**src/rtl/p32_ctrl_pkg.sv**
```systemverilog
// Shared encodings for the p32 control sequencer: FSM states, trap cause codes
// and PC source selects.
package p32_ctrl_pkg;

    typedef enum logic [2:0] {
        S_IDLE   = 3'd0,
        S_FETCH  = 3'd1,
        S_DECODE = 3'd2,
        S_EXEC   = 3'd3,
        S_MEM    = 3'd4,
        S_WB     = 3'd5,
        S_TRAP   = 3'd6
    } state_e;

    localparam logic [3:0] CAUSE_INT = 4'd0;
    localparam logic [3:0] CAUSE_IBE = 4'd6;
    localparam logic [3:0] CAUSE_DBE = 4'd7;
    localparam logic [3:0] CAUSE_SYS = 4'd8;
    localparam logic [3:0] CAUSE_RI  = 4'd10;
    localparam logic [3:0] CAUSE_OV  = 4'd12;

    localparam logic [1:0] PC_NEXT   = 2'd0;
    localparam logic [1:0] PC_VECTOR = 2'd1;
    localparam logic [1:0] PC_HOLD   = 2'd2;

endpackage

```
**src/rtl/p32_mem_timeout.sv**
```systemverilog
// Memory handshake watchdog: counts request cycles and flags the cycle on which
// the MEM_TIMEOUT-th request cycle is reached.
module p32_mem_timeout #(
    parameter int MEM_TIMEOUT = 16
) (
    input  logic m_clock,
    input  logic p_reset,
    input  logic clr_i,
    input  logic en_i,
    output logic timeout_o
);

    logic [15:0] cnt_q;

    always_ff @(posedge m_clock or posedge p_reset) begin
        if (p_reset) begin
            cnt_q <= 16'd0;
        end else if (clr_i) begin
            cnt_q <= 16'd0;
        end else if (en_i) begin
            cnt_q <= cnt_q + 16'd1;
        end
    end

    // The counter holds the number of request cycles already elapsed.
    assign timeout_o = en_i && (cnt_q == 16'(MEM_TIMEOUT - 1));

endmodule

```
**src/rtl/p32_control_sequencer.sv**
```systemverilog
// Multi-cycle control FSM of the p32 core: fetch, decode, execute, memory,
// writeback and trap entry for one instruction at a time.
module p32_control_sequencer
    import p32_ctrl_pkg::*;
#(
    parameter int MEM_TIMEOUT = 16,
    parameter int IRQ_ENABLE  = 1
) (
    input  logic        m_clock,
    input  logic        p_reset,
    input  logic        run,
    output logic        imem_req,
    input  logic        imem_ack,
    output logic        decode,
    input  logic        dec_exception,
    input  logic [3:0]  dec_cause,
    input  logic        dec_mem_read,
    input  logic        dec_mem_write,
    input  logic        dec_reg_write,
    output logic        exec_start,
    input  logic        exec_done,
    output logic        dmem_req,
    output logic        dmem_we,
    input  logic        dmem_ack,
    output logic        reg_we,
    output logic        pc_we,
    output logic [1:0]  pc_sel,
    output logic        epc_we,
    output logic        cause_we,
    output logic [3:0]  cause_out,
    input  logic        irq,
    output logic [2:0]  state_out,
    output logic [31:0] retired
);

    state_e      state_q;
    logic [3:0]  cause_q;
    logic [31:0] retired_q;
    logic        load_q;
    logic        store_q;
    logic        regw_q;
    logic        exec_first_q;
    logic        tmo_en;
    logic        tmo_clr;
    logic        tmo_hit;
    logic        irq_take;

    // One watchdog serves both FETCH and MEM; it restarts whenever the
    // request phase ends or is not active.
    assign tmo_en  = (state_q == S_FETCH) || (state_q == S_MEM);
    assign tmo_clr = !tmo_en || tmo_hit
                   || ((state_q == S_FETCH) && imem_ack)
                   || ((state_q == S_MEM) && dmem_ack);
    assign irq_take = (IRQ_ENABLE != 0) && irq;

    p32_mem_timeout #(
        .MEM_TIMEOUT(MEM_TIMEOUT)
    ) u_tmo (
        .m_clock  (m_clock),
        .p_reset  (p_reset),
        .clr_i    (tmo_clr),
        .en_i     (tmo_en),
        .timeout_o(tmo_hit)
    );

    always_ff @(posedge m_clock or posedge p_reset) begin
        if (p_reset) begin
            state_q      <= S_IDLE;
            cause_q      <= CAUSE_INT;
            retired_q    <= 32'd0;
            load_q       <= 1'b0;
            store_q      <= 1'b0;
            regw_q       <= 1'b0;
            exec_first_q <= 1'b0;
        end else begin
            exec_first_q <= 1'b0;
            case (state_q)
                S_IDLE: if (run) state_q <= S_FETCH;
                S_FETCH: begin
                    if (imem_ack) begin
                        state_q <= S_DECODE;
                    end else if (tmo_hit) begin
                        state_q <= S_TRAP;
                        cause_q <= CAUSE_IBE;
                    end
                end
                S_DECODE: begin
                    load_q  <= dec_mem_read;
                    store_q <= dec_mem_write;
                    regw_q  <= dec_reg_write;
                    if (dec_exception) begin
                        state_q <= S_TRAP;
                        cause_q <= dec_cause;
                    end else begin
                        state_q      <= S_EXEC;
                        exec_first_q <= 1'b1;
                    end
                end
                S_EXEC: begin
                    if (exec_done) state_q <= (load_q || store_q) ? S_MEM : S_WB;
                end
                S_MEM: begin
                    if (dmem_ack) begin
                        state_q <= S_WB;
                    end else if (tmo_hit) begin
                        state_q <= S_TRAP;
                        cause_q <= CAUSE_DBE;
                    end
                end
                S_WB: begin
                    retired_q <= retired_q + 32'd1;
                    if (irq_take) begin
                        state_q <= S_TRAP;
                        cause_q <= CAUSE_INT;
                    end else begin
                        state_q <= run ? S_FETCH : S_IDLE;
                    end
                end
                S_TRAP:  state_q <= run ? S_FETCH : S_IDLE;
                default: state_q <= S_IDLE;
            endcase
        end
    end

    // Every output is decoded from registered state only.
    assign imem_req   = (state_q == S_FETCH);
    assign decode     = (state_q == S_DECODE);
    assign exec_start = (state_q == S_EXEC) && exec_first_q;
    assign dmem_req   = (state_q == S_MEM);
    assign dmem_we    = (state_q == S_MEM) && store_q;
    assign reg_we     = (state_q == S_WB) && regw_q;
    assign pc_we      = (state_q == S_WB) || (state_q == S_TRAP);
    assign pc_sel     = (state_q == S_WB)   ? PC_NEXT :
                        (state_q == S_TRAP) ? PC_VECTOR : PC_HOLD;
    assign epc_we     = (state_q == S_TRAP);
    assign cause_we   = (state_q == S_TRAP);
    assign cause_out  = cause_q;
    assign state_out  = state_q;
    assign retired    = retired_q;

endmodule

```
**config.mk**
```make
export PLATFORM = asap7
export DESIGN_NAME = p32_control_sequencer
export DESIGN_NICKNAME = d
export VERILOG_FILES = /design/src/rtl/p32_ctrl_pkg.sv /design/src/rtl/p32_mem_timeout.sv /design/src/rtl/p32_control_sequencer.sv
export SDC_FILE = /design/constraint.sdc
export NUM_CORES = 1
export LEC_CHECK = 0
export BUFFER_PORTS_ARGS = -buffer_cell BUFx4_ASAP7_75t_R
export CAP_MARGIN = 30
export CORE_MARGIN = 0.75
export CORE_UTILIZATION = 53
export CORNER = BC
export CTS_BUF_LIST = BUFx8_ASAP7_75t_R
export CTS_CLUSTER_DIAMETER = 25
export CTS_CLUSTER_SIZE = 24
export DETAILED_ROUTE_END_ITERATION = 10
export PLACE_DENSITY = 0.8
export SLEW_MARGIN = 40
export SYNTH_ARGS = -nofsm -noshare
export SYNTH_HDL_FRONTEND = slang
export SYNTH_HIERARCHICAL = 1
export SYNTH_MINIMUM_KEEP_SIZE = 0
export SYNTH_SLANG_ARGS = --single-unit
```
**constraint.sdc**
```tcl
# times in ps, capacitances in fF
create_clock -name m_clock -period 303 [get_ports m_clock]
set_input_delay 60.6 -clock m_clock [delete_from_list [all_inputs] [get_ports m_clock]]
set_output_delay 60.6 -clock m_clock [all_outputs]
set_load 10 [all_outputs]
```
==> metrics.cfg, run 1 <==
[outcome]
outcome = completed

[clock_network]
cts.sinks = 59
cts_tree = built
cts_hold_buf = 0
numCtsBuffers = 9
clk_latency_ps = 41
cts.clk_slew.worst_paths_ps = 11
htreeDepth = 3
ctsRootBufferMaster = BUFx8
clockBufferDepth = 2

[drt]
vias = 3536
antenna_left = 0
drc = 0
wire_per_inst_um = 1.65
first_pass_iters = 3
wirelength_um = 885
vias_per_cell = 6.61
drt_iter0_drc = 87

[floorplan]
initial_core_util = 0.537
die_height_um = 11.0
core_area_um2 = 89.8
die_area_um2 = 122
placementRows = 35
die_x_um = 11.0
ioPinCount = 65

[place]
port_buffers = 64
place_area_um2 = 59.4
dpl.cell_count = 519
place_congestion = 0.561
hpwl_um = 675

[layout]
nets = 475
drive_gt1_frac = 0.376
areaGrowthSynthToFinish_pct = 27.7
layoutNonFillerInstCount = 535
design_area_um2 = 61.6
n_antenna_cell = 0

[yosys]
synthTopCellsByArea = DFFASRHQNx1 (46%), XNOR2x2 (8.6%), OR4x1 (5.9%)
yosys_warnings = 33
yosysMostFrequentCell = DFFASRHQNx1
yosys.area.top_type = DFFASRHQNx1
ys_seq_area_frac = 0.463
synth.distinct_cells = 33
synth_common_cells = DFFASRHQNx1 (59), INVx1 (54), OR4x1 (28)
syn_area_per_cell_um2 = 0.146
synth-seq-cells = 59
synth-main-ff-cell = DFFASRHQNx1
synth_area_um2 = 48.3
syn_inst = 331
synth-async-reset-ratio = 1.00
synth_top_area_share = 0.463

[global_route]
gr-total-overflow = 0
grt_usage = 0.0930
grt_pass1_vias = 3390
grt_pass1_wl_um = 1500
grt_start_max_net_pins = 44

[setup_path]
worst-setup-path-type = reg2out
end_kind = primary output
crit_required_ps = 242
crit_path_max_fanout = 10
critPathArrivalTime_ps = 231
worstSetupStartpointType = flip-flop

[power_and_ir_drop]
power_density_nw_per_um2 = 18400
ir_worst_vdd_uv = 5800
finalPower_w = 0.00114
p_leak_nw = 32.8

[flow_run]
maxCapViolCount = 0

[sta]
setup_violations = 0
fin_skew_ps = 3.22
hold_viol = 0
max_freq_ghz = 3.43
worst_pin_slew_ps = 123
max_slew_margin = 0.615
rsz0062_at_grt = false
min_period_ps = 291
drv_slew = 0
fin_tns_setup_ps = 0
min_period_over_period = 0.962

[worst_hold_path]
min_path_type = reg2reg

==> worst paths after layout <==
check,startpoint,endpoint,slack [ps],cells past startpoint
max,state_out[2],decode,12,5
min,cause_out[3],cause_out[3],39,1
max reg2reg,state_out[0],u_tmo/cnt_q[13],17,11
min reg2reg,cause_out[3],cause_out[3],39,1
max in group asynchronous,p_reset,retired[31],217,3
min in group asynchronous,p_reset,u_tmo/cnt_q[1],48,2
==> state kept, by name, indices dropped and copies added, names as in the netlist <==
name	flops
u_tmo/cnt_q	16
store_q	1
load_q	1
exec_first_q	1
regw_q	1
cause_out	4
retired	32
state_out	3
==> kinds of logic after synthesis <==
kind of cell | count (synthesis) | synth area share
simple gates | 124 | 0.249
buf+inv | 68 | 0.0725
flops | 59 | 0.463
compound gates | 44 | 0.0994
xor+xnor | 33 | 0.111
other cells | 2 | 0.00181
fa+ha+maj | 1 | 0.00272
==> worst max-delay path, cell delays in order, from the launching register on <==
cell and delay [ps]:
DFFASRHQNx1 51, BUFx3 24, INVx1 24, OR3x2 41, INVx1 18, BUFx4 29
==> report_power, final <==
part / switching (W) / total (W) / internal, W
logic: 0.000342 / 0.000573 / 0.000231
clock network: 0.000124 / 0.000283 / 0.000159
registers: 0.0000363 / 0.000280 / 0.000244
==> per-stage QoR <==
| step | setup WS, ps | util | hold WS, ps |
|---|---|---|---|
| finish | 11.6 | 0.686 | 39.0 |
| floorplan | -12.5 | - | 36.9 |
| detailed placement | 20.5 | 0.661 | 39.1 |
| CTS | 2.39 | 0.686 | 39.4 |
| global placement | 25.7 | 0.661 | 38.3 |
| global route | 3.61 | 0.686 | 38.8 |
==> layout by cell type (no fill, tap or decap), types with 9 or more instances in the layout <==
cell type / n
AND2x2: 12
AND3x1: 12
BUFx3: 9
BUFx4: 64
BUFx8: 10
DFFASRHQNx1: 59
INVx1: 53
OA21x2: 17
OAI21x1: 9
OR2x2: 11
OR3x1: 22
OR4x1: 28
TIEHIx1: 59
XNOR2x2: 26
==> per-layer routing <==
layer / track usage / vias up / wire (um)
M4: 0.0240 / 55 / 64
M6: 0 / 0 / 0
M7: 0 / - / 0
M3: 0.188 / 239 / 451
M1: - / 1309 / -
M5: 0.0328 / 0 / 35
M2: 0.213 / 1933 / 333
==> area by class of cell <==
type	count	area (um2)
clock buffer	10	1.75
clock inverter	6	0.481
fill	473	28.2
inverter	56	2.55
multi-input combinational	202	22.5
sequential	59	22.4
tap	70	2.04
tie	59	2.58
timing repair buffer	73	7.32
==> what timing repair did <==
item,in CTS,in global routing
setup buffers,0,0
resized for setup,0,1
endpoints found under the setup margin,0,1
No activity file was read; power rests on OpenSTA's default activity.
==> run 2, diff against run 1 <==
- ABC_AREA: unset -> 1
- CORE_UTILIZATION: 53 -> 54
==> metrics.cfg, run 2 <==
[outcome]
outcome = complete, but fails checks
violations = setup timing

[layout]
nets = 628  ; +32%
drive_gt1_frac = 0.299  ; -0.0770
final_common_cell = NOR2x1
areaGrowthSynthToFinish_pct = 22.5
n_antenna_cell = 0  ; unchanged
final_cell_mix = NOR2x1 (76), INVx1 (75), BUFx4 (64)
layoutNonFillerInstCount = 696  ; +30%
largest_reg_flops = 32  ; unchanged

[floorplan]
ioPinCount = 65  ; unchanged
core_area_um2 = 114  ; +27%
placementRows = 39  ; +11%
initial_core_util = 0.556  ; +0.0184
die_height_um = 12.3  ; +12%
die_x_um = 12.3  ; +12%
die_area_um2 = 152  ; +24%

[sta]
rsz0062_at_grt = true
fin_tns_setup_ps = -2.36  ; -2.36 ps
hold_viol = 0  ; unchanged
min_period_ps = 304  ; +13.0 ps
max_slew_margin = 0.632  ; +0.0176
setup_violations = 2  ; +2
worst_pin_slew_ps = 118  ; -5.62 ps
max_freq_ghz = 3.28  ; -4.3%
min_period_over_period = 1.00  ; +0.0430
fin_ws_ps = -1.43  ; -13.0 ps
drv_slew = 0  ; unchanged
fin_skew_ps = 2.76  ; -0.464 ps

[power_and_ir_drop]
p_leak_nw = 39.9  ; +22%
clkPwrFrac = 0.206  ; -0.043
power_density_nw_per_um2 = 17200  ; -6.7%
power.share.sequential = 0.220  ; -0.027
combPwrFrac = 0.573  ; +0.069
ir_worst_vdd_uv = 9360  ; +61%
p_switching_w = 0.000655  ; +30%
p_sw_frac = 0.491  ; +0.0496
p_int_w = 0.000678  ; +6.8%

[yosys]
synth-main-ff-cell = DFFASRHQNx1
synth_area_um2 = 63.2  ; +31%
synth.distinct_cells = 31  ; -6.1%
synthTopCellsByArea = DFFASRHQNx1 (35%), NOR2x1 (11%), NAND2x1 (8.6%)
synth-compound-area-share = 0.0773  ; -0.0221
yosys_warnings = 33  ; unchanged
yosys.area_share.adder = 0  ; -0.00272
yosys.area.top_type = DFFASRHQNx1
synth_common_cells = NOR2x1 (78), INVx1 (75), NAND2x1 (62)
syn_area_per_cell_um2 = 0.135  ; -7.4%
synth-async-reset-ratio = 1.00  ; unchanged
synth_top_area_share = 0.354  ; -0.110
synth-simple-area-share = 0.412  ; +0.163
synth-seq-cells = 59  ; unchanged
syn_inst = 468  ; +41%
yosysMostFrequentCell = NOR2x1
synth_comb_area_leader = simple AND/OR/NAND/NOR gates
synth_xor_xnor_area_share = 0.0618  ; -0.0491
ys_seq_area_frac = 0.354  ; -0.110

[drt]
first_pass_iters = 3  ; unchanged
wire_per_inst_um = 1.62  ; -1.9%
drt_iter0_drc = 48  ; -45%
drc = 0  ; unchanged
wirelength_um = 1130  ; +28%
vias = 4192  ; +19%
vias_per_cell = 6.02  ; -8.9%
antenna_left = 0  ; unchanged

[global_route]
grt_usage = 0.0962  ; +0.00316
gr-total-overflow = 0  ; unchanged
grt_start_max_net_pins = 44  ; unchanged
grt_pass1_wl_um = 1870  ; +25%
grt_pass1_vias = 4018  ; +19%

[clock_network]
cts.clk_slew.worst_paths_ps = 11  ; about the same
numCtsBuffers = 9  ; unchanged
htreeDepth = 3  ; unchanged
clockBufferDepth = 2  ; unchanged
ctsRootBufferMaster = BUFx8
clk_latency_ps = 40  ; about the same
cts.sinks = 59  ; unchanged
cts_tree = built
cts_hold_buf = 0  ; unchanged

[setup_path]
cp_cell_sequence = BUFx3, NOR2x2, NOR2x2, INVx2, AND3x1, AND3x1, AND3x4, AOI21x1, INVx1, OR2x2, INVx4, NAND2x2, INVx4, NOR2x2, INVx1, NAND2x1, AND3x1
cp_top_family = simple AND/OR/NAND/NOR gates
path_buf_inv = 6  ; +2
end_kind = flip-flop
max_stage_delay_ps = 53  ; about the same
crit_required_ps = 329  ; +86 ps
cpMaxStageDelayCell = DFFASRHQNx1
critPathArrivalTime_ps = 330  ; +99 ps
reg2reg_slack_ps = -1  ; -18 ps
worst-setup-path-type = reg2reg
crit_path_max_fanout = 8  ; -2
worstSetupStartpointType = flip-flop

[place]
hpwl_um = 893  ; +32%
place_congestion = 0.561  ; +0.12%
port_buffers = 64  ; unchanged
preCtsSetupSlack_ps = 0.201  ; -20.3 ps
dpl.cell_count = 672  ; +29%

[flow_run]
maxCapViolCount = 0  ; unchanged

[worst_hold_path]
min_path_type = in2reg

run 2: cell types whose count changed after synthesis, moves of 23 or more:
cell	before	now
NAND2x1	9	62
NAND3x1	0	24
NOR2x1	7	78
OR3x1	23	0
OR4x1	28	0
XNOR2x2	26	0
run 2: path summary, 6_finish.rpt:
check                        startpoint               to  cells past startpoint
max reg2reg                state_out[2]   u_tmo/cnt_q[3]                     17
max                        state_out[2]   u_tmo/cnt_q[3]                     17
min reg2reg                cause_out[3]     cause_out[3]                      3
min                                 run     state_out[0]                      3
min in group asynchronous       p_reset  u_tmo/cnt_q[11]                      2
max in group asynchronous       p_reset      retired[18]                      3
run 2: timing repair:
action                                  CTS  global route
cloned                                    0             0
gates resized for setup                   0             3
setup buffers                             1             7
endpoints found under the setup margin    3            11
pin swaps                                 2             9
run 2: layout make-up:
| type | instances | area [um2] |
|---|---|---|
| inverter | 82 | 4.07 |
| multi-input combinational | 313 | 35.3 |
| clock buffer | 10 | 1.75 |
| sequential | 59 | 22.4 |
| clock inverter | 6 | 0.379 |
| fill | 610 | 36.3 |
| tap | 78 | 2.27 |
| timing repair buffer | 89 | 8.72 |
| tie | 59 | 2.58 |
run 2: per-layer routing:
metal / track usage / vias up / routed length, um
M4: 0.0336 / 38 / 98
M3: 0.191 / 196 / 569
M6: 0 / 0 / 0
M2: 0.226 / 2313 / 433
M1: - / 1645 / -
M7: 0 / - / 0
M5: 0.0216 / 0 / 29
run 2: worst register-to-register path, stage by stage, from the launching register on:
cell and delay, ps:
DFFASRHQNx1 53, BUFx3 21, NOR2x2 10, NOR2x2 9, INVx2 8, AND3x1 18
AND3x1 19, AND3x4 20, AOI21x1 8, INVx1 10, OR2x2 19, INVx4 7
NAND2x2 11, INVx4 8, NOR2x2 22, INVx1 16, NAND2x1 11, AND3x1 19
run 2: through the flow:
stage          cell area (um2)  hold WS [ps]   util  power [W]
2_1_floorplan             65.8          43.0      -   0.000928
3_3_place_gp              74.3          44.1  0.654    0.00102
3_5_place_dp              74.3          44.8  0.654    0.00103
4_1_cts                   76.5          36.0  0.673    0.00131
5_1_grt                   77.4          35.3  0.681    0.00137
6_report                  77.4          36.5  0.681    0.00133
run 2: cell families (layout without fill, tap and decap cells):
group                     Yosys count  count (layout)
AOI/OAI and AO/OA                  44              44
DFF                                59              59
buffers and inverters              94             187
xor gates and xnor gates           24              24
other                               2              59
and+or+nand+nor                   245             245
run 2: power groups by stage:
stage	Sequential (W)	Clock (W)	Combinational, W
2_1_floorplan	0.000282	0	0.000646
3_3_place_gp	0.000298	0	0.000724
3_5_place_dp	0.000299	0	0.000728
4_1_cts	0.000295	0.000277	0.000736
5_1_grt	0.000296	0.000287	0.000791
6_report	0.000293	0.000275	0.000764
==> run 3, diff against run 2 <==
- BUFFER_PORTS_ARGS: -buffer_cell BUFx4_ASAP7_75t_R -> unset
- CORE_UTILIZATION: 54 -> 59
- DONT_BUFFER_PORTS: unset -> 1
==> metrics.cfg, run 3 (synthesis gave the netlist of run 2 again) <==
[outcome]
outcome = complete, but fails checks
violations = setup timing

[drt]
vias_per_cell = 6.31  ; +4.7%
first_pass_iters = 2  ; -1
vias = 4004  ; -4.5%
wirelength_um = 1090  ; -3.4%
antenna_left = 0  ; unchanged
wire_per_inst_um = 1.72  ; +5.9%
drc = 0  ; unchanged
drt_iter0_drc = 46  ; -4.2%

[sta]
drv_slew = 0  ; unchanged
max_freq_ghz = 3.28  ; about the same
rsz0062_at_grt = true
max_slew_margin = 0.665  ; +0.0326
hold_viol = 0  ; unchanged
worst_pin_slew_ps = 107  ; -10.4 ps
min_period_over_period = 1.01  ; about the same
fin_ws_ps = -1.52  ; -0.0891 ps
setup_violations = 1  ; -1
fin_skew_ps = 2.40  ; -0.359 ps
fin_tns_setup_ps = -1.52  ; +0.837 ps
min_period_ps = 305  ; +0.0891 ps

[layout]
areaGrowthSynthToFinish_pct = 13.5
drive_gt1_frac = 0.224  ; -0.0757
n_antenna_cell = 0  ; unchanged
final_common_cell = NOR2x1
largest_reg_flops = 32  ; unchanged
final_cell_mix = NOR2x1 (77), INVx1 (76), NAND2x1 (61)
nets = 569  ; -9.4%
layoutNonFillerInstCount = 635  ; -8.8%

[clock_network]
clk_latency_ps = 40  ; about the same
cts.clk_slew.worst_paths_ps = 11  ; about the same
cts_hold_buf = 0  ; unchanged
cts_tree = built
clockBufferDepth = 2  ; unchanged
htreeDepth = 3  ; unchanged
cts.sinks = 59  ; unchanged
numCtsBuffers = 9  ; unchanged
ctsRootBufferMaster = BUFx8

[global_route]
grt_pass1_vias = 3743  ; -6.8%
grt_start_max_net_pins = 44  ; unchanged
grt_pass1_wl_um = 1790  ; -4.6%
gr-total-overflow = 0  ; unchanged
grt_usage = 0.102  ; +0.00539

[power_and_ir_drop]
p_int_w = 0.000670  ; -1.1%
ir_worst_vdd_uv = 8520  ; -9.0%
power.share.sequential = 0.224  ; +0.004
clkPwrFrac = 0.234  ; +0.028
p_sw_frac = 0.489  ; -0.00271
combPwrFrac = 0.541  ; -0.032
p_switching_w = 0.000640  ; -2.2%
power_density_nw_per_um2 = 18300  ; +6.1%
p_leak_nw = 34.8  ; -13%

[setup_path]
end_kind = flip-flop
crit_required_ps = 328  ; about the same
crit_path_max_fanout = 8  ; unchanged
worst-setup-path-type = reg2reg
worstSetupStartpointType = flip-flop
critPathArrivalTime_ps = 330  ; about the same

[floorplan]
core_area_um2 = 106  ; -6.9%
die_x_um = 11.9  ; -3.8%
placementRows = 38  ; -2.6%
die_area_um2 = 140  ; -7.5%
die_height_um = 11.9  ; -3.8%
initial_core_util = 0.597  ; +0.0415
ioPinCount = 65  ; unchanged

[place]
place_congestion = 0.576  ; +2.6%
hpwl_um = 869  ; -2.7%
dpl.cell_count = 610  ; -9.2%
port_buffers = 0  ; -100%

[worst_hold_path]
min_path_type = in2reg

[flow_run]
maxCapViolCount = 0  ; unchanged

run 3: cell count changes in the layout (fill, tap and decap cells not counted), sizes merged:
| cell | change |
|---|---|
| BUF | -56 |
| INV | -3 |
run 3: power groups by stage:
stage	registers, W	clock network (W)	logic [W]
2_1_floorplan	0.000282	0	0.000646
3_3_place_gp	0.000298	0	0.000656
3_5_place_dp	0.000299	0	0.000663
4_1_cts	0.000295	0.000308	0.000669
5_1_grt	0.000297	0.000317	0.000737
6_report	0.000294	0.000307	0.000709
run 3: final timing paths:
path                                    from        endpoint  slack [ps]  depth (start not counted)
worst max-delay path            state_out[2]  u_tmo/cnt_q[9]          -2                         18
worst min-delay path                     run    state_out[0]          18                          2
max in group asynchronous            p_reset    cause_out[2]         238                          2
worst max register to register  state_out[2]  u_tmo/cnt_q[9]          -2                         18
min in group asynchronous            p_reset  u_tmo/cnt_q[7]          31                          1
worst min register to register   retired[29]     retired[29]          45                          1
run 3: worst max-delay path, stage by stage, from the launching register on:
cell and delay (ps):
DFFASRHQNx1 52, BUFx3 21, NOR2x2 9, NOR2x2 9, INVx2 7, AND3x1 17
AND3x1 19, AND3x4 20, AOI21x1 8, INVx1 10, OR2x2 20, INVx4 6
NAND2x2 11, INVx4 7, NOR2x2 22, NAND3x1 16, INVx1 11, AOI21x1 11
NOR2x2 8
run 3: repair_timing:
action                                 CTS  global route
endpoints found under the hold margin    0             0
setup endpoints to repair                7            11
setup buffers                            1             8
pin swaps                                2            11
gates resized for setup                  0             5
run 3: area by class of cell:
| class | instances | area [um2] |
|---|---|---|
| well taps | 76 | 2.22 |
| repair buffers | 30 | 2.74 |
| fillers | 549 | 34.1 |
| clock buffers | 13 | 2.27 |
| clock inverters | 3 | 0.146 |
| flip-flops and latches | 59 | 22.4 |
| tie cells | 59 | 2.58 |
| multi-input cells | 313 | 35.3 |
| inverters | 82 | 4.07 |
run 3: per-stage QoR:
step / utilization / power (W) / setup WS [ps] / area (um2) / hold WS [ps]
2_1_floorplan: - / 0.000928 / -33.2 / 65.8 / 43.0
3_3_place_gp: 0.644 / 0.000954 / 5.66 / 68.1 / 44.8
3_5_place_dp: 0.644 / 0.000962 / -1.68 / 68.1 / 45.4
4_1_cts: 0.668 / 0.00127 / -2.22 / 70.7 / 17.4
5_1_grt: 0.678 / 0.00135 / -11.1 / 71.7 / 16.0
6_report: 0.678 / 0.00131 / -1.52 / 71.7 / 17.7
run 3: routing by layer:
metal	global-route usage	routed length, um	share of wire
M6	0	0	0
M7	0	0	0
M4	0.0329	105	0.096
M3	0.204	548	0.50
M5	0.0344	39	0.036
M2	0.229	398	0.36
